### config.mk
export PLATFORM = asap7
export DESIGN_NAME = character_move_ctl_flat
export DESIGN_NICKNAME = d
export VERILOG_FILES = /design/src/rtl/character_move_ctl_if.sv /design/src/rtl/character_move_ctl.sv /design/src/flat_wrapper.sv
export SDC_FILE = /design/constraint.sdc
export NUM_CORES = 1
export LEC_CHECK = 0
export CAP_MARGIN = 20
export CELL_PAD_IN_SITES_DETAIL_PLACEMENT = 1
export CELL_PAD_IN_SITES_GLOBAL_PLACEMENT = 1
export CORE_MARGIN = 1
export CORE_UTILIZATION = 40
export CORNER = WC
export CTS_BUF_LIST = BUFx2_ASAP7_75t_R
export DETAILED_ROUTE_END_ITERATION = 12
export DONT_BUFFER_PORTS = 1
export MAX_ROUTING_LAYER = M5
export PLACE_DENSITY_LB_ADDON = 0.3
export SLEW_MARGIN = 30
export SYNTH_ARGS = -nofsm -noshare
export SYNTH_HDL_FRONTEND = slang
export SYNTH_SLANG_ARGS = --single-unit
### constraint.sdc
# times in ps, capacitances in fF
create_clock -name clk -period 900 [get_ports clk]
set_input_delay 90 -clock clk [delete_from_list [all_inputs] [get_ports clk]]
set_output_delay 90 -clock clk [all_outputs]
set_load 10 [all_outputs]
### src/rtl/character_move_ctl_if.sv
// Movement controller bus: map inputs, button levels and the
// registered character position/state outputs.
interface character_move_ctl_if;
    logic        frame_tick;
    logic        btn_left;
    logic        btn_right;
    logic        btn_up;
    logic        btn_down;
    logic        btn_jump;
    logic        ladder;
    logic [1:0]  platform;
    logic [10:0] limit_ypos_min;
    logic [10:0] limit_ypos_max;
    logic        end_of_platform;
    logic [10:0] landing_ypos;
    logic [10:0] xpos;
    logic [10:0] ypos;
    logic [1:0]  state;
    logic        facing_left;

    modport master (
        output frame_tick, btn_left, btn_right, btn_up, btn_down,
        output btn_jump, ladder, platform, limit_ypos_min,
        output limit_ypos_max, end_of_platform, landing_ypos,
        input  xpos, ypos, state, facing_left
    );

    modport slave (
        input  frame_tick, btn_left, btn_right, btn_up, btn_down,
        input  btn_jump, ladder, platform, limit_ypos_min,
        input  limit_ypos_max, end_of_platform, landing_ypos,
        output xpos, ypos, state, facing_left
    );
endinterface

### src/rtl/character_move_ctl.sv
// Per-frame character movement sequencer: GROUND / CLIMB / JUMP / FALL.
// Position, velocity and landing targets only change on frame_tick.
module character_move_ctl #(
    parameter int START_XPOS = 64,
    parameter int START_YPOS = 710,
    parameter int WALK_STEP  = 2,
    parameter int CLIMB_STEP = 2,
    parameter int JUMP_V0    = 12,
    parameter int GRAVITY    = 1,
    parameter int FALL_STEP  = 4,
    parameter int X_MAX      = 976
) (
    input logic clk,
    input logic rst,
    character_move_ctl_if.slave bus
);

    typedef enum logic [1:0] {
        GROUND = 2'b00,
        CLIMB  = 2'b01,
        JUMP   = 2'b10,
        FALL   = 2'b11
    } state_t;

    localparam logic [11:0]        XMAX  = 12'(X_MAX);
    localparam logic [11:0]        WSTEP = 12'(WALK_STEP);
    localparam logic signed [12:0] CSTEP = 13'(CLIMB_STEP);
    localparam logic signed [12:0] FSTEP = 13'(FALL_STEP);
    localparam logic signed [6:0]  GRAV  = 7'(GRAVITY);
    localparam logic signed [6:0]  VMIN  = -7'sd32;

    state_t             state_q, state_d;
    logic [10:0]        xpos_q, xpos_d, ypos_q, ypos_d;
    logic [10:0]        base_q, base_d, land_q, land_d;
    logic signed [5:0]  vel_q, vel_d;
    logic               facing_q, facing_d;

    logic               walk_l, walk_r, walk, ladder_req;
    logic               at_lim, land_hit, fall_hit, fall_done;
    logic [11:0]        x_ext, x_lft, x_rgt;
    logic [10:0]        x_walk;
    logic signed [12:0] y_ext, vel_ext, slope, y_slope, y_jump;
    logic signed [12:0] y_up, y_dn, y_fall;
    logic signed [12:0] min_ext, max_ext, base_ext, land_ext;
    logic signed [6:0]  vel_dec;
    logic signed [5:0]  vel_nx;

    // Clamp 13-bit signed y results into the 11-bit screen range.
    function automatic logic [10:0] sat_y(input logic signed [12:0] v);
        if (v < 13'sd0)
            sat_y = '0;
        else if (v > 13'sd2047)
            sat_y = 11'h7ff;
        else
            sat_y = v[10:0];
    endfunction

    assign walk_l     = bus.btn_left;
    assign walk_r     = bus.btn_right & ~bus.btn_left;
    assign walk       = bus.btn_left | bus.btn_right;
    assign ladder_req = bus.ladder & (bus.btn_up | bus.btn_down);

    assign x_ext  = {1'b0, xpos_q};
    assign x_lft  = (x_ext >= WSTEP) ? x_ext - WSTEP : 12'd0;
    assign x_rgt  = (x_ext + WSTEP > XMAX) ? XMAX : x_ext + WSTEP;
    assign x_walk = walk_l ? x_lft[10:0] : x_rgt[10:0];

    assign y_ext    = $signed({2'b00, ypos_q});
    assign min_ext  = $signed({2'b00, bus.limit_ypos_min});
    assign max_ext  = $signed({2'b00, bus.limit_ypos_max});
    assign base_ext = $signed({2'b00, base_q});
    assign land_ext = $signed({2'b00, land_q});
    assign vel_ext  = $signed({{7{vel_q[5]}}, vel_q});

    // Slope 01 rises to the left, 10 rises to the right.
    assign slope = (bus.platform == 2'b01) ? (walk_l ? -13'sd1 : 13'sd1) :
                   (bus.platform == 2'b10) ? (walk_l ? 13'sd1 : -13'sd1) :
                   13'sd0;
    assign y_slope = y_ext + slope;
    assign y_jump  = y_ext - vel_ext;
    assign y_up    = (y_ext - CSTEP < min_ext) ? min_ext : y_ext - CSTEP;
    assign y_dn    = (y_ext + CSTEP > max_ext) ? max_ext : y_ext + CSTEP;
    assign y_fall  = y_ext + FSTEP;

    assign at_lim    = (ypos_q == bus.limit_ypos_min) ||
                       (ypos_q == bus.limit_ypos_max);
    assign land_hit  = (vel_q < 6'sd0) && (y_jump >= base_ext);
    assign fall_hit  = bus.end_of_platform && (vel_q <= 6'sd0);
    assign fall_done = (y_fall >= land_ext);

    // Velocity saturates at the most negative 6-bit value.
    assign vel_dec = $signed({vel_q[5], vel_q}) - GRAV;
    assign vel_nx  = (vel_dec < VMIN) ? 6'sh20 : vel_dec[5:0];

    // State register.
    always_ff @(posedge clk or posedge rst) begin
        if (rst)
            state_q <= GROUND;
        else
            state_q <= state_d;
    end

    // Next-state selection on each frame tick.
    always_comb begin
        state_d = state_q;
        if (bus.frame_tick) begin
            unique case (state_q)
                GROUND: begin
                    if (ladder_req)
                        state_d = CLIMB;
                    else if (bus.btn_jump)
                        state_d = JUMP;
                    else if (bus.end_of_platform)
                        state_d = FALL;
                end
                CLIMB: begin
                    if (at_lim && walk)
                        state_d = GROUND;
                end
                JUMP: begin
                    if (land_hit)
                        state_d = GROUND;
                    else if (fall_hit)
                        state_d = FALL;
                end
                FALL: begin
                    if (fall_done)
                        state_d = GROUND;
                end
            endcase
        end
    end

    // Position, velocity and landing-target updates per state.
    always_comb begin
        xpos_d   = xpos_q;
        ypos_d   = ypos_q;
        vel_d    = vel_q;
        base_d   = base_q;
        land_d   = land_q;
        facing_d = facing_q;
        if (bus.frame_tick) begin
            unique case (state_q)
                GROUND: begin
                    if (ladder_req) begin
                        ypos_d = ypos_q;
                    end else if (bus.btn_jump) begin
                        vel_d  = 6'(JUMP_V0);
                        base_d = ypos_q;
                    end else if (bus.end_of_platform) begin
                        land_d = bus.landing_ypos;
                    end else if (walk) begin
                        xpos_d   = x_walk;
                        ypos_d   = sat_y(y_slope);
                        facing_d = walk_l;
                    end
                end
                CLIMB: begin
                    if (!(at_lim && walk)) begin
                        if (bus.btn_up)
                            ypos_d = sat_y(y_up);
                        else if (bus.btn_down)
                            ypos_d = sat_y(y_dn);
                    end
                end
                JUMP: begin
                    if (walk) begin
                        xpos_d   = x_walk;
                        facing_d = walk_l;
                    end
                    if (land_hit) begin
                        ypos_d = base_q;
                    end else if (fall_hit) begin
                        land_d = bus.landing_ypos;
                    end else begin
                        ypos_d = sat_y(y_jump);
                        vel_d  = vel_nx;
                    end
                end
                FALL: begin
                    if (fall_done)
                        ypos_d = land_q;
                    else
                        ypos_d = sat_y(y_fall);
                end
            endcase
        end
    end

    // Datapath registers.
    always_ff @(posedge clk or posedge rst) begin
        if (rst) begin
            xpos_q   <= 11'(START_XPOS);
            ypos_q   <= 11'(START_YPOS);
            vel_q    <= '0;
            base_q   <= '0;
            land_q   <= '0;
            facing_q <= 1'b0;
        end else begin
            xpos_q   <= xpos_d;
            ypos_q   <= ypos_d;
            vel_q    <= vel_d;
            base_q   <= base_d;
            land_q   <= land_d;
            facing_q <= facing_d;
        end
    end

    assign bus.xpos        = xpos_q;
    assign bus.ypos        = ypos_q;
    assign bus.state       = state_q;
    assign bus.facing_left = facing_q;

endmodule

### src/flat_wrapper.sv
// flat-port wrapper written by rule: the top's interface ports become plain ports
module character_move_ctl_flat 
#(
    parameter int START_XPOS = 64,
    parameter int START_YPOS = 710,
    parameter int WALK_STEP  = 2,
    parameter int CLIMB_STEP = 2,
    parameter int JUMP_V0    = 12,
    parameter int GRAVITY    = 1,
    parameter int FALL_STEP  = 4,
    parameter int X_MAX      = 976
)
  (clk, rst, bus_frame_tick, bus_btn_left, bus_btn_right, bus_btn_up, bus_btn_down, bus_btn_jump, bus_ladder, bus_platform, bus_limit_ypos_min, bus_limit_ypos_max, bus_end_of_platform, bus_landing_ypos, bus_xpos, bus_ypos, bus_state, bus_facing_left);
  character_move_ctl_if bus_i ();
  input logic clk;
  input logic rst;
  input wire logic [$bits(bus_i.frame_tick)-1:0] bus_frame_tick;
  input wire logic [$bits(bus_i.btn_left)-1:0] bus_btn_left;
  input wire logic [$bits(bus_i.btn_right)-1:0] bus_btn_right;
  input wire logic [$bits(bus_i.btn_up)-1:0] bus_btn_up;
  input wire logic [$bits(bus_i.btn_down)-1:0] bus_btn_down;
  input wire logic [$bits(bus_i.btn_jump)-1:0] bus_btn_jump;
  input wire logic [$bits(bus_i.ladder)-1:0] bus_ladder;
  input wire logic [$bits(bus_i.platform)-1:0] bus_platform;
  input wire logic [$bits(bus_i.limit_ypos_min)-1:0] bus_limit_ypos_min;
  input wire logic [$bits(bus_i.limit_ypos_max)-1:0] bus_limit_ypos_max;
  input wire logic [$bits(bus_i.end_of_platform)-1:0] bus_end_of_platform;
  input wire logic [$bits(bus_i.landing_ypos)-1:0] bus_landing_ypos;
  output wire logic [$bits(bus_i.xpos)-1:0] bus_xpos;
  output wire logic [$bits(bus_i.ypos)-1:0] bus_ypos;
  output wire logic [$bits(bus_i.state)-1:0] bus_state;
  output wire logic [$bits(bus_i.facing_left)-1:0] bus_facing_left;
  assign bus_i.frame_tick = bus_frame_tick;
  assign bus_i.btn_left = bus_btn_left;
  assign bus_i.btn_right = bus_btn_right;
  assign bus_i.btn_up = bus_btn_up;
  assign bus_i.btn_down = bus_btn_down;
  assign bus_i.btn_jump = bus_btn_jump;
  assign bus_i.ladder = bus_ladder;
  assign bus_i.platform = bus_platform;
  assign bus_i.limit_ypos_min = bus_limit_ypos_min;
  assign bus_i.limit_ypos_max = bus_limit_ypos_max;
  assign bus_i.end_of_platform = bus_end_of_platform;
  assign bus_i.landing_ypos = bus_landing_ypos;
  assign bus_xpos = bus_i.xpos;
  assign bus_ypos = bus_i.ypos;
  assign bus_state = bus_i.state;
  assign bus_facing_left = bus_i.facing_left;
  character_move_ctl #(.START_XPOS(START_XPOS), .START_YPOS(START_YPOS), .WALK_STEP(WALK_STEP), .CLIMB_STEP(CLIMB_STEP), .JUMP_V0(JUMP_V0), .GRAVITY(GRAVITY), .FALL_STEP(FALL_STEP), .X_MAX(X_MAX)) u_core (.clk(clk), .rst(rst), .bus(bus_i));
endmodule
# Word-level counts from Yosys, hierarchy flattened
# Cells that the tools add are included.
# op_classes
add_sub_neg	8
n_eq_ne	23
muxes	60
n_reduce_logical	12
n_lt_le_gt_ge	19
n_bitwise	4
# ops
cell	n
11-bit 2-to-1 mux	32
13-bit 2-to-1 mux	6
13-bit by 12-bit > comparator with 1-bit output (second input constant)	5
13-bit by 1-bit less-than comparator with 1-bit output (second input constant)	5
11-bit one-hot mux with 2 select lines	2
11-bit one-hot mux with 4 select lines	1
6-bit 2-to-1 mux	5
13-bit by 12-bit greater-or-equal comparator with 1-bit output	2
11-bit by 2-bit adder with 12-bit output (second input constant)	2
11-bit == test	2
2-bit inequality test (second input constant)	8
2-bit 2-to-1 mux	7
12-bit by 13-bit adder with 13-bit output	1
13-bit by 12-bit > comparator with 1-bit output	1
13-bit by 12-bit less-than comparator with 1-bit output	1
12-bit by 6-bit subtractor with 13-bit output	1
11-bit by 3-bit adder with 12-bit output (second input constant)	1
12-bit by 10-bit > comparator with 1-bit output (second input constant)	1
6-bit one-hot mux with 2 select lines	1
11-bit by 2-bit subtractor with 12-bit output (second input constant)	1
11-bit by 2-bit greater-or-equal comparator with 1-bit output (second input constant)	1
11-bit by 2-bit subtractor with 11-bit output (second input constant)	1
5-bit AND reduction	2
2-bit by 1-bit inequality test with 1-bit output (second input constant)	4
24 further kinds	33
# word_totals
out_inout_bits	25
inputBits	45
wordCells	133
ff_bits	53

# Logic depth before layout (Yosys ltp)
# Gate-level depths: netlist of the first run.
# logic_depth
depth_word	12
ltp_mapped	18
depth_no_buf	14

# Worst setup path before layout of the first run
# OpenSTA, ideal clock, no wires.
# synth_path
path_type	input to register
startpoint	input port bus_btn_left
endpoint	register u_core.ypos_q[3], in the netlist u_core.bus.ypos[3]
path_slack_ps	19.5
setup_time_ps	39.2
arrival_time_ps	841.3
required_time_ps	860.8
n_path_buf	4
path_stages	18
path_cell_list	BUFx2 INVx1 OR3x1 OAI21x1 INVx1 BUFx2 BUFx2 FAx1 INVx1 AO21x1 AO31x2 AND4x1 OR2x2 BUFx2 AO21x1 OA31x2 OA211x2 AOI22x1
# synth_via
elab_chain_cells	12
elab_cells_between_ends	19
classes_between	add/sub (1); order compare (2); eq/ne (2); mux (11); bitwise (1); reduce/logical (2)
# synth_rtl
element	line	rtl
from (decl)	flat_wrapper.sv:18	input wire logic [$bits(bus_i.btn_left)-1:0] bus_btn_left;
13-bit 2-to-1 mux (2 in a row)	character_move_ctl.sv:77	(bus.platform == 2'b10) ? (walk_l ? 13'sd1 : -13'sd1) :
13-bit 2-to-1 mux	character_move_ctl.sv:76	assign slope = (bus.platform == 2'b01) ? (walk_l ? -13'sd1 : 13'sd1) :
12-bit by 13-bit adder with 13-bit output	character_move_ctl.sv:79	assign y_slope = y_ext + slope;
13-bit by 12-bit > comparator with 1-bit output	character_move_ctl.sv:52	else if (v > 13'sd2047)
11-bit 2-to-1 mux	character_move_ctl.sv:52	
11-bit 2-to-1 mux	character_move_ctl.sv:50	if (v < 13'sd0)
11-bit 2-to-1 mux	character_move_ctl.sv:152	end else if (walk) begin
11-bit 2-to-1 mux	character_move_ctl.sv:150	end else if (bus.end_of_platform) begin
11-bit 2-to-1 mux	character_move_ctl.sv:147	end else if (bus.btn_jump) begin
11-bit 2-to-1 mux	character_move_ctl.sv:145	if (ladder_req) begin
11-bit one-hot mux with 4 select lines	character_move_ctl.sv:143	unique case (state_q)
to (signal assigned)	character_move_ctl.sv:194	ypos_q <= 11'(START_YPOS);
to (signal assigned)	character_move_ctl.sv:201	ypos_q <= ypos_d;
to (decl)	character_move_ctl.sv:33	logic [10:0] xpos_q, xpos_d, ypos_q, ypos_d;
# Parallel ways exist; a longest one is shown, timed or not. The select of a mux whose other input is x is not followed.
# A chain may end at the register's enable or synchronous reset.

# Final worst setup path of the first run
# layout_path
startpoint	register u_core.ypos_q[4], in the netlist u_core.bus.ypos[4]
endpoint	register u_core.ypos_q[8], in the netlist u_core.bus.ypos[8]
# layout_via
elab_chain_cells	10
elab_cells_between_ends	50
classes_between	add/sub (5); order compare (14); eq/ne (4); mux (23); reduce/logical (4)
# layout_rtl
element	line	rtl
11-bit by 2-bit adder with 12-bit output	character_move_ctl.sv:82	assign y_dn = (y_ext + CSTEP > max_ext) ? max_ext : y_ext + CSTEP;
13-bit by 12-bit > comparator with 1-bit output	character_move_ctl.sv:82	
13-bit 2-to-1 mux	character_move_ctl.sv:82	
13-bit by 12-bit > comparator with 1-bit output	character_move_ctl.sv:52	
11-bit 2-to-1 mux	character_move_ctl.sv:52	
11-bit 2-to-1 mux	character_move_ctl.sv:50	
11-bit 2-to-1 mux	character_move_ctl.sv:162	else if (bus.btn_down)
11-bit 2-to-1 mux	character_move_ctl.sv:160	if (bus.btn_up)
11-bit 2-to-1 mux	character_move_ctl.sv:159	if (!(at_lim && walk)) begin
11-bit one-hot mux with 4 select lines	character_move_ctl.sv:143	
# Parallel ways exist; a longest one is shown, timed or not. The select of a mux whose other input is x is not followed.

==> results of run 1 <==
[repair_timing]
item / in CTS / in global routing
gates resized for setup: 0 / 3
hold buffers: 13 / 4
pin swaps: 0 / 2
endpoints found under the setup margin: 3 / 14
gates cloned: 0 / 0
hold endpoints to repair: 36 / 4
setup buffers: 3 / 3
[cells in the final DEF, fill, tap and decap left out, drive strengths merged, types with 20 or more instances in the layout]
cell,count
BUF,88
INV,75
NAND2,68
AO21,66
OA21,62
OR3,52
DFFASRHQN,52
TIEHI,52
XNOR2,49
AND2,45
AND3,43
OA211,32
XOR2,31
NOR2,23
OR2,23
OAI21,23
OR4,21
AOI21,20
[routing by layer]
| layer | up-vias | global-route usage, % | wire length [um] |
|---|---|---|---|
| M1 | 3409 | - | - |
| M2 | 5311 | 25.1 | 1220 |
| M3 | 502 | 23.3 | 1630 |
| M4 | 68 | 2.19 | 270 |
| M5 | 0 | 1.97 | 79 |
| M6 | 0 | - | 0 |
| M7 | - | - | 0 |
[registers in the layout, indices dropped and copies added (netlist names)]
name,cells
u_core.base_q,11
u_core.vel_q,6
u_core.bus.ypos,11
u_core.bus.state,2
u_core.bus.xpos,10
u_core.land_q,11
u_core.bus.facing_left,1
[power by group through the flow]
| stage | logic (mW) | clock network (mW) | registers, mW |
|---|---|---|---|
| finish | 0.658 | 0.0264 | 0.120 |
| detailed placement | 0.644 | 0 | 0.123 |
| global placement | 0.642 | 0 | 0.123 |
| global route | 0.681 | 0.0280 | 0.123 |
| CTS | 0.651 | 0.0263 | 0.121 |
| floorplan | 0.574 | 0 | 0.109 |
[worst reg2reg max path: cells and delay by family (launching register included)]
family          cells  stage delay, ps
flops               1             133
buf+inv             2             161
simple gates        2             156
xor+xnor            1              68
compound gates      7             347
[path summary, 6_finish.rpt]
path                                        start                      to  slack, ps  cells after the start
max                            u_core.bus.ypos[4]      u_core.bus.ypos[8]         19                     12
min                                           rst      u_core.bus.xpos[3]          9                      2
max reg2reg                    u_core.bus.ypos[4]      u_core.bus.ypos[8]         19                     12
min reg2reg                u_core.bus.facing_left  u_core.bus.facing_left         82                      1
max in group asynchronous                     rst        u_core.land_q[5]        718                      3
min in group clk                     bus_btn_down     u_core.bus.state[1]         10                      3
[cell type report]
type                            instances  area share [%]
Sequential cell                        52            16.6
Clock buffer                            5           0.306
Clock inverter                          3           0.404
Inverter                               73            2.74
Tap cell                              122            2.99
Multi-Input combinational cell        722            69.4
Tie cell                               53            1.95
Timing Repair Buffer                   83            5.64
[metrics by stage]
stage	instances	power, mW
global placement	1078	0.764
finish	1113	0.805
floorplan	973	0.683
detailed placement	1080	0.767
CTS	1104	0.798
global route	1113	0.831
[cell families after synthesis]
kind of cell               count (synthesis)
xor gates and xnor gates                  80
adders and majority gates                 17
AOI/OAI and AO/OA                        292
buffers and inverters                    146
and+or+nand+nor                          333
DFF                                       52
other                                      2
==> qor.txt, run 1 <==
IR drop worst, VDD - 2750 uV
Buffer type at the clock tree root - BUFx2
Utilization after layout - 43.4%
Clock period minus final worst setup slack - 881 ps
Final setup violation count - 0
Top post-synthesis cells by count - INVx1, NAND2x1, AO21x1
Number of max-slew violations in the final report - 0
Max Clock Freq - 1140 MHz
CTS H-Tree Depth - 2
Clock skew after layout - 12.7 ps
Routability congestion estimate from global placement - 0.686
Flip-flop and latch area - 19.7 um2
Class of the most critical hold timing path - in -> async
Least-Margin Pin Slew - 202 ps
Worst setup path class - reg -> reg
Placed Instance Area - 116 um2
Area share of and/or/nand/nor cells after synthesis - 28.6%
LEAKAGE - 1180 nW
Input/output buffers - 0
Critical-path maximum fanout - 20
Count of inserted antenna diode cells - 0
Share of the synthesized area in compound gates (AO/OA/AOI/OAI) - 31.8%
Combinational family with the most area after synthesis - compound AO/OA/AOI/OAI gates
Clock buffers created by TritonCTS - 5
Net total in the final layout - 1,037
Launching element type of the critical path - flip-flop
DIE AREA - 349 um2
Wire length of the first global-routing pass - 4.72 mm
Ratio of cells with drive above 1 in the final layout - 38.8%
Initial core utilization - 40.7%
Sequential-to-total area share from yosys stat - 17.7%
Longest Clk Path Bufs - 2
Clock insertion delay at the later pin of the skew report - 100 ps
Max-cap violations - 0
Overall routing resource usage - 14.2%
First-pass DRT Iterations - 4
Power share of the sequential group - 15.0%
Share of synthesized registers carrying an async set or reset - 100%
Xor and xnor area share after synthesis - 11.5%
Vias in the first global route - 8,268
Ranking of synthesized cells by area - DFFASRHQNx1, XNOR2x2, OA21x2, NAND2x1, AO21x1
CP delay by family, top - compound AO/OA/AOI/OAI gates
Post-synthesis adder-cell area fraction - 2.13%
Number of distinct standard cells referenced by the synthesized netlist - 44
Headroom to the max-slew limit - 36.9%
Final global-route overflow total - 0
Maximum number of pins on one net before global-route repair - 38
Clock sink count - 52
Hold WS - 8.84 ps
Crit path top cell by count - AO221x1
CP max stage cell - DFFASRHQNx1
Cell type contributing the most total cell area after synthesis - DFFASRHQNx1
Status - complete, no violations
Std-Cell Core Area - 274 um2
Per-instance average area after synthesis - 0.121 um2
Critical Path RT - 982 ps
Dominant synthesized flop cell - DFFASRHQNx1
Die H - 18.7 um
Unrepaired setup endpoints after global routing - false
Element type at the critical path end - flip-flop
Area of the multi-input gates - 82.6 um2
Cell with the most instances after synthesis - INVx1
I/O pin cnt - 70
Post-layout worst setup margin - 19.3 ps
Post-route setup TNS - 0 ps
Reg clk slew, reported paths - 87 ps
Detailed placer's ending HPWL - 2.52 mm
Total via count after detailed routing - 9,290
DRT antenna net count - 0
Synthesized flop and latch total - 52
Portion of synthesized cell area occupied by the leading cell type - 17.7%
Starting DRC count in detailed routing - 204
Proportion of power drawn by the clock network - 3.3%
Pre-CTS setup slack - -4.00 ps
Count of fill cells added during filler insertion - 1,805
Final Routed Wirelength - 3.20 mm
Vias/cell - 8.35
Post-route design area - 119 um2
Yosys synthesis warning count - 1
Cell row count - 61
CP max stage delay - 133 ps
Internal power summed over all cells - 0.401 mW
Comb pwr share - 81.8%
Die X-Extent - 18.7 um
Worst-path cell chain - BUFx2, AND5x1, AND2x2, XNOR2x2, AO221x1, AO222x2, AO211x2, AO21x1, BUFx3, OA211x2, AOI21x1, AO221x1
Data arrival time of the critical path - 963 ps
Post-synthesis cell count - 922
Total power density per cell area - 6760 mW/mm2
Worst Path Buf+Inv - 2
Area growth syn-to-layout - 6.79%
Clock tree from TritonCTS - built
Routed WL per cell - 2.87 um
Switching component of the power - 0.403 mW
DRC violations left - 0
Number of hold violations in the final report - 0
Synth Cell Area - 111 um2
Period utilization - 97.9%
Sw Share - 50.0%
(Power assumes the default switching activity.)
==> run 2, diff against run 1 <==
clock period = 1000 ps   (was 900 ps; I/O delays follow)
==> run 2 against run 1 <==
Effect of this change: sequential share of layout area rose by 0.30 points; worst hold slack improved by 2.6 ps; setup slack improved by 6.4 ps; sequential cell count did not move; highest routed layer unchanged.
==> qor.txt, run 2 (same netlist as run 1, synthesis figures left out) <==
Status - complete, no violations
CP delay by family, top - adder cells
Utilization after layout - 42.7% (-0.77 points)
DRT antenna net count - 0 (unchanged)
Reg clk slew, reported paths - 87 ps (about the same)
Longest Clk Path Bufs - 2 (unchanged)
Least-Margin Pin Slew - 216 ps (+14.0 ps)
Die X-Extent - 18.7 um (unchanged)
Worst setup path class - reg -> reg
Buffer type at the clock tree root - BUFx2
DRC violations left - 0 (unchanged)
Max Clock Freq - 1030 MHz (-9.6%)
Wire length of the first global-routing pass - 4.72 mm (about the same)
Final Routed Wirelength - 3.18 mm (-0.66%)
CTS H-Tree Depth - 2 (unchanged)
Max-cap violations - 0 (unchanged)
Input/output buffers - 0 (unchanged)
Cell row count - 61 (unchanged)
Stages on worst setup path - 15 (+3)
Die H - 18.7 um (unchanged)
Detailed placer's ending HPWL - 2.53 mm (+0.48%)
Launching element type of the critical path - flip-flop
Post-layout worst setup margin - 25.7 ps (+6.36 ps)
Headroom to the max-slew limit - 32.5% (-4.4 points)
Class of the most critical hold timing path - in -> reg
First-pass DRT Iterations - 4 (unchanged)
Clock insertion delay at the later pin of the skew report - 98 ps (-2 ps)
Placed Cells incl. Taps - 1,071 (-0.83%)
DIE AREA - 349 um2 (unchanged)
CP max stage delay - 141 ps (+7 ps)
Number of hold violations in the final report - 0 (unchanged)
Number of max-slew violations in the final report - 0 (unchanged)
Routability congestion estimate from global placement - 0.679 (-1.0%)
Routed WL per cell - 2.91 um (+1.3%)
Worst-case register-to-register setup slack - 26 ps (+6 ps)
Std-Cell Core Area - 274 um2 (unchanged)
Period utilization - 97.4% (-0.42 points)
Clock skew after layout - 13.4 ps (+0.692 ps)
Vias/cell - 8.39 (+0.54%)
Pre-CTS setup slack - 49.8 ps (+53.8 ps)
Hold EP - u_core.bus.state[1]
Critical Path RT - 1073 ps (+91 ps)
Starting DRC count in detailed routing - 224 (+9.8%)
Count of fill cells added during filler insertion - 1,834 (+1.6%)
Clock period minus final worst setup slack - 974 ps (+93.6 ps)
Maximum number of pins on one net before global-route repair - 30 (-21%)
Count of inserted antenna diode cells - 0 (unchanged)
Clock buffers created by TritonCTS - 5 (unchanged)
Total power draw - 0.713 mW (-11%)
Reg2reg path depth - 15 (+3)
Worst Path Buf+Inv - 5 (+3)
Total power density per cell area - 6100 mW/mm2 (-9.7%)
I/O pin cnt - 70 (unchanged)
Initial core utilization - 40.7% (unchanged)
LEAKAGE - 1150 nW (-3.0%)
Worst-path cell chain - INVx1, FAx1, AO21x1, OAI22x1, MAJx2, MAJx2, MAJx2, OR4x1, AO32x1, BUFx4f, BUFx4f, BUFx3, OAI21x1, BUFx2, OA21x2
Final global-route overflow total - 0 (unchanged)
Element type at the critical path end - flip-flop
Unrepaired setup endpoints after global routing - false
Leading cell types in the layout, fill and taps excluded - INVx1, NAND2x1, AO21x1, OA21x2, BUFx2
CP Launch Point - u_core.vel_q[1]
Critical-path maximum fanout - 22 (+10%)
CP max stage cell - DFFASRHQNx1
Clock sink count - 52 (unchanged)
Vias in the first global route - 8,223 (-0.54%)
Post-route setup TNS - 0 ps (unchanged)
Worst hold start - bus_ladder
Final setup violation count - 0 (unchanged)
Ratio of cells with drive above 1 in the final layout - 37.4% (-1.4 points)
Net total in the final layout - 1,016 (-2.0%)
IR drop worst, VDD - 2030 uV (-26%)
Cell depth of the worst hold path - 3
Area growth syn-to-layout - 4.91%
Data arrival time of the critical path - 1047 ps (+84 ps)
Number of gates given a new drive strength after cts - 0 (unchanged)
Source of the worst register-to-register timing path - u_core.vel_q[1]
Post-layout instance count excluding filler cells - 1,092 (-1.9%)
Capture instance of the worst register-to-register path - u_core.land_q[2]
Clock tree from TritonCTS - built
Overall routing resource usage - 14.1% (-0.032 points)
Crit path top cell by count - MAJx2
Total via count after detailed routing - 9,164 (-1.4%)
run 2: cell count changes in the layout (fill, tap and decap cells not counted), sizes merged:
cell	delta
CKINVDC	-1
INV	+1
BUF	-21
run 2: where the power goes:
part | internal [mW] | leakage, nW | total [mW] | switching, mW
Sequential | 0.0783 | 133 | 0.117 | 0.0389
Combinational | 0.269 | 1000 | 0.572 | 0.302
Clock | 0.00594 | 10.4 | 0.0239 | 0.0180
Total | 0.353 | 1150 | 0.713 | 0.359
run 2: how the worst max path moves through the flow:
stage / to / slack [ps]
6_report: u_core.land_q[2] / 26
5_1_grt: u_core.land_q[2] / 2
4_1_cts: u_core.land_q[2] / 30
3_5_place_dp: u_core.land_q[10] / 50
3_3_place_gp: u_core.vel_q[2] / 59
2_1_floorplan: u_core.bus.ypos[3] / 109
run 2: what timing repair did:
item,in CTS,in global routing
endpoints found under the hold margin,38,1
setup endpoints to repair,0,11
hold buffers,12,1
setup buffers,0,0
run 2: metal layers:
layer  vias to the layer above  wire, um  track usage, %
M7                           -         0               -
M6                           0         0               -
M5                           0        79            1.80
M4                          66       256            2.28
M3                         479      1600            23.0
M2                        5252      1240            25.3
M1                        3367         -               -
run 2: stage by stage:
stage	area, um2	hold WS, ps
after floorplan	114	81.0
after global placement	115	83.8
after detailed placement	115	84.6
after CTS	117	1.72
after global routing	117	3.44
final	117	11.5
run 2: worst reg2reg max path, delay by kind of cell, from the launching register on:
| kind | cells | stage delay [ps] |
|---|---|---|
| compound gates | 5 | 214 |
| fa+ha+maj | 4 | 271 |
| buf+inv | 5 | 259 |
| flops | 1 | 141 |
| simple gates | 1 | 65 |
run 2: final cells by class:
type	instances	area, um2	share of cell area, %
repair buffers	62	4.83	4.13
tie cells	53	2.32	1.98
clock inverters	3	0.321	0.274
well taps	122	3.56	3.04
multi-input cells	722	82.5	70.6
clock buffers	5	0.365	0.312
flip-flops and latches	52	19.7	16.9
inverters	73	3.28	2.81
==> run 3, diff against run 2 <==
PLACE_DENSITY_LB_ADDON = 0.2   (was 0.3)
==> run 3 against run 2 <==
Effect of this change: critical path depth fell by 2; largest cell class unchanged; cell area rose by 0.29%; setup slack improved by 27 ps; combinational power barely moved; die area did not move; critical path type unchanged; total power barely moved; clock skew fell by 0.84 ps; via count rose by 0.14%; non-clock buffer count fell by 2; register-to-register slack improved by 27 ps.
==> qor.txt, run 3 (same netlist as run 1, synthesis figures left out) <==
Number of max-slew violations in the final report - 0 (unchanged)
DIE AREA - 349 um2 (unchanged)
CP delay by family, top - simple AND/OR/NAND/NOR gates
Critical-path maximum fanout - 21 (-4.5%)
Number of gates given a new drive strength after cts - 0 (unchanged)
Worst setup path class - reg -> reg
Routability congestion estimate from global placement - 0.677 (-0.29%)
Maximum number of pins on one net before global-route repair - 38 (+27%)
Placed Cells incl. Taps - 1,070 (-0.093%)
Initial core utilization - 40.7% (unchanged)
Detailed placer's ending HPWL - 2.58 mm (+1.9%)
Vias in the first global route - 8,200 (-0.28%)
Worst hold start - bus_frame_tick
Area growth syn-to-layout - 5.21%
Final Routed Wirelength - 3.27 mm (+2.9%)
Comb pwr share - 80.6% (+0.4 points)
Power share of the sequential group - 16.1% (-0.4 points)
Period utilization - 94.7% (-2.7 points)
Least-Margin Pin Slew - 212 ps (-4.03 ps)
Critical Path RT - 1103 ps (+30 ps)
Hold EP - u_core.bus.state[1]
Total via count after detailed routing - 9,177 (+0.14%)
LEAKAGE - 1150 nW (+0.63%)
DRC violations left - 0 (unchanged)
Unrepaired setup endpoints after global routing - false
Leading cell types in the layout, fill and taps excluded - INVx1, NAND2x1, AO21x1, OA21x2, BUFx2
Overall routing resource usage - 14.7% (+0.55 points)
Reg2reg path depth - 13 (-2)
Total power density per cell area - 6080 mW/mm2 (-0.33%)
Internal power summed over all cells - 0.352 mW (-0.20%)
I/O pin cnt - 70 (unchanged)
Die H - 18.7 um (unchanged)
Std-Cell Core Area - 274 um2 (unchanged)
Die X-Extent - 18.7 um (unchanged)
Clock insertion delay at the later pin of the skew report - 101 ps (+3 ps)
Worst-case register-to-register setup slack - 53 ps (+27 ps)
Cell depth of the worst hold path - 3 (unchanged)
Worst Path Buf+Inv - 2 (-3)
Vias/cell - 8.42 (+0.33%)
Status - complete, no violations
Final global-route overflow total - 0 (unchanged)
Clock period minus final worst setup slack - 947 ps (-26.8 ps)
Input/output buffers - 0 (unchanged)
Net total in the final layout - 1,014 (-0.20%)
Ratio of cells with drive above 1 in the final layout - 37.3% (-0.13 points)
Data arrival time of the critical path - 1050 ps (+3 ps)
Clock skew after layout - 12.5 ps (-0.837 ps)
CP max stage delay - 132 ps (-9 ps)
Stages on worst setup path - 13 (-2)
Proportion of power drawn by the clock network - 3.3% (about the same)
Post-layout instance count excluding filler cells - 1,090 (-0.18%)
Max-cap violations - 0 (unchanged)
Buffer type at the clock tree root - BUFx2
Utilization after layout - 42.8% (+0.12 points)
Starting DRC count in detailed routing - 257 (+15%)
Clock tree from TritonCTS - built
Clock sink count - 52 (unchanged)
Clock buffers created by TritonCTS - 5 (unchanged)
Headroom to the max-slew limit - 33.7% (+1.3 points)
Worst-path cell chain - BUFx2, OR5x1, BUFx2, OAI21x1, AND2x2, XOR2x2, OR4x1, OR5x1, OAI21x1, AO211x2, OR3x1, AND5x1, AOI22x1
Reg clk slew, reported paths - 81 ps (-6 ps)
Sw Share - 50.5% (+0.079 points)
Capture instance of the worst register-to-register path - u_core.bus.ypos[9]
CP max stage cell - DFFASRHQNx1
Switching component of the power - 0.360 mW (+0.11%)
Element type at the critical path end - flip-flop
Max Clock Freq - 1060 MHz (+2.8%)
Final setup violation count - 0 (unchanged)
Routed WL per cell - 3.00 um (+3.1%)
First-pass DRT Iterations - 4 (unchanged)
Post-layout worst setup margin - 52.5 ps (+26.8 ps)
Cell row count - 61 (unchanged)
Post-route setup TNS - 0 ps (unchanged)
CTS H-Tree Depth - 2 (unchanged)
Longest Clk Path Bufs - 2 (unchanged)
Class of the most critical hold timing path - in -> reg
DRT antenna net count - 0 (unchanged)
Count of fill cells added during filler insertion - 1,780 (-2.9%)
Launching element type of the critical path - flip-flop
Source of the worst register-to-register timing path - u_core.bus.ypos[4]
Total power draw - 0.713 mW (about the same)
IR drop worst, VDD - 1710 uV (-16%)
Number of hold violations in the final report - 0 (unchanged)
Pre-CTS setup slack - 51.8 ps (+2.05 ps)
Count of inserted antenna diode cells - 0 (unchanged)
Wire length of the first global-routing pass - 4.85 mm (+2.8%)
-- run 3: cell count changes in the layout (fill, tap and decap cells not counted) --
cell / delta
BUFx10: +1
BUFx2: -1
BUFx3: -4
BUFx4f: -2
BUFx6f: +5
CKINVDCx5p33: +1
INVx2: +1
INVx4: -2
INVx8: -1
-- run 3: power groups by stage --
stage	logic [mW]	clock network, mW	registers [mW]
2_1_floorplan	0.517	0	0.0979
3_3_place_gp	0.568	0	0.116
3_5_place_dp	0.570	0	0.116
4_1_cts	0.572	0.0236	0.114
5_1_grt	0.596	0.0250	0.117
6_report	0.575	0.0233	0.115
-- run 3: layout make-up --
type	instances	area, um2	area share (%)
multi-input cells	722	82.5	70.4
flip-flops and latches	52	19.7	16.8
repair buffers	60	5.03	4.29
well taps	122	3.56	3.03
inverters	73	3.28	2.80
tie cells	53	2.32	1.98
clock buffers	6	0.437	0.373
clock inverters	2	0.379	0.323
-- run 3: tightest hold or removal path, cell delays in order --
cell	delay (ps)
INVx1	9
AOI211x1	20
AOI22x1	17
-- run 3: how the worst max path moves through the flow --
stage / slack (ps) / to / from
CTS: 50 / u_core.bus.ypos[9] / u_core.bus.ypos[4]
detailed placement: 52 / u_core.bus.ypos[9] / u_core.bus.ypos[4]
global route: 27 / u_core.bus.ypos[6] / u_core.bus.ypos[4]
finish: 53 / u_core.bus.ypos[9] / u_core.bus.ypos[4]
global placement: 47 / u_core.bus.ypos[9] / u_core.bus.ypos[4]
floorplan: 109 / u_core.bus.ypos[3] / bus_btn_left
-- run 3: layer usage --
metal	vias up	wire length (um)	GRT usage (%)
M7	-	0	-
M6	0	0	-
M3	484	1670	23.9
M2	5270	1270	26.1
M1	3362	-	-
M4	61	256	2.24
M5	0	76	2.11
-- run 3: per-stage QoR --
| stage | hold WS, ps | cell area, um2 |
|---|---|---|
| finish | 10.1 | 117 |
| global route | 2.01 | 117 |
| detailed placement | 87.3 | 116 |
| floorplan | 81.0 | 114 |
| global placement | 85.7 | 115 |
| CTS | 5.98 | 117 |
-- run 3: what timing repair did --
item,CTS,global route
setup buffers,0,0
hold buffers,12,0
hold endpoints to repair,34,0
endpoints found under the setup margin,0,0
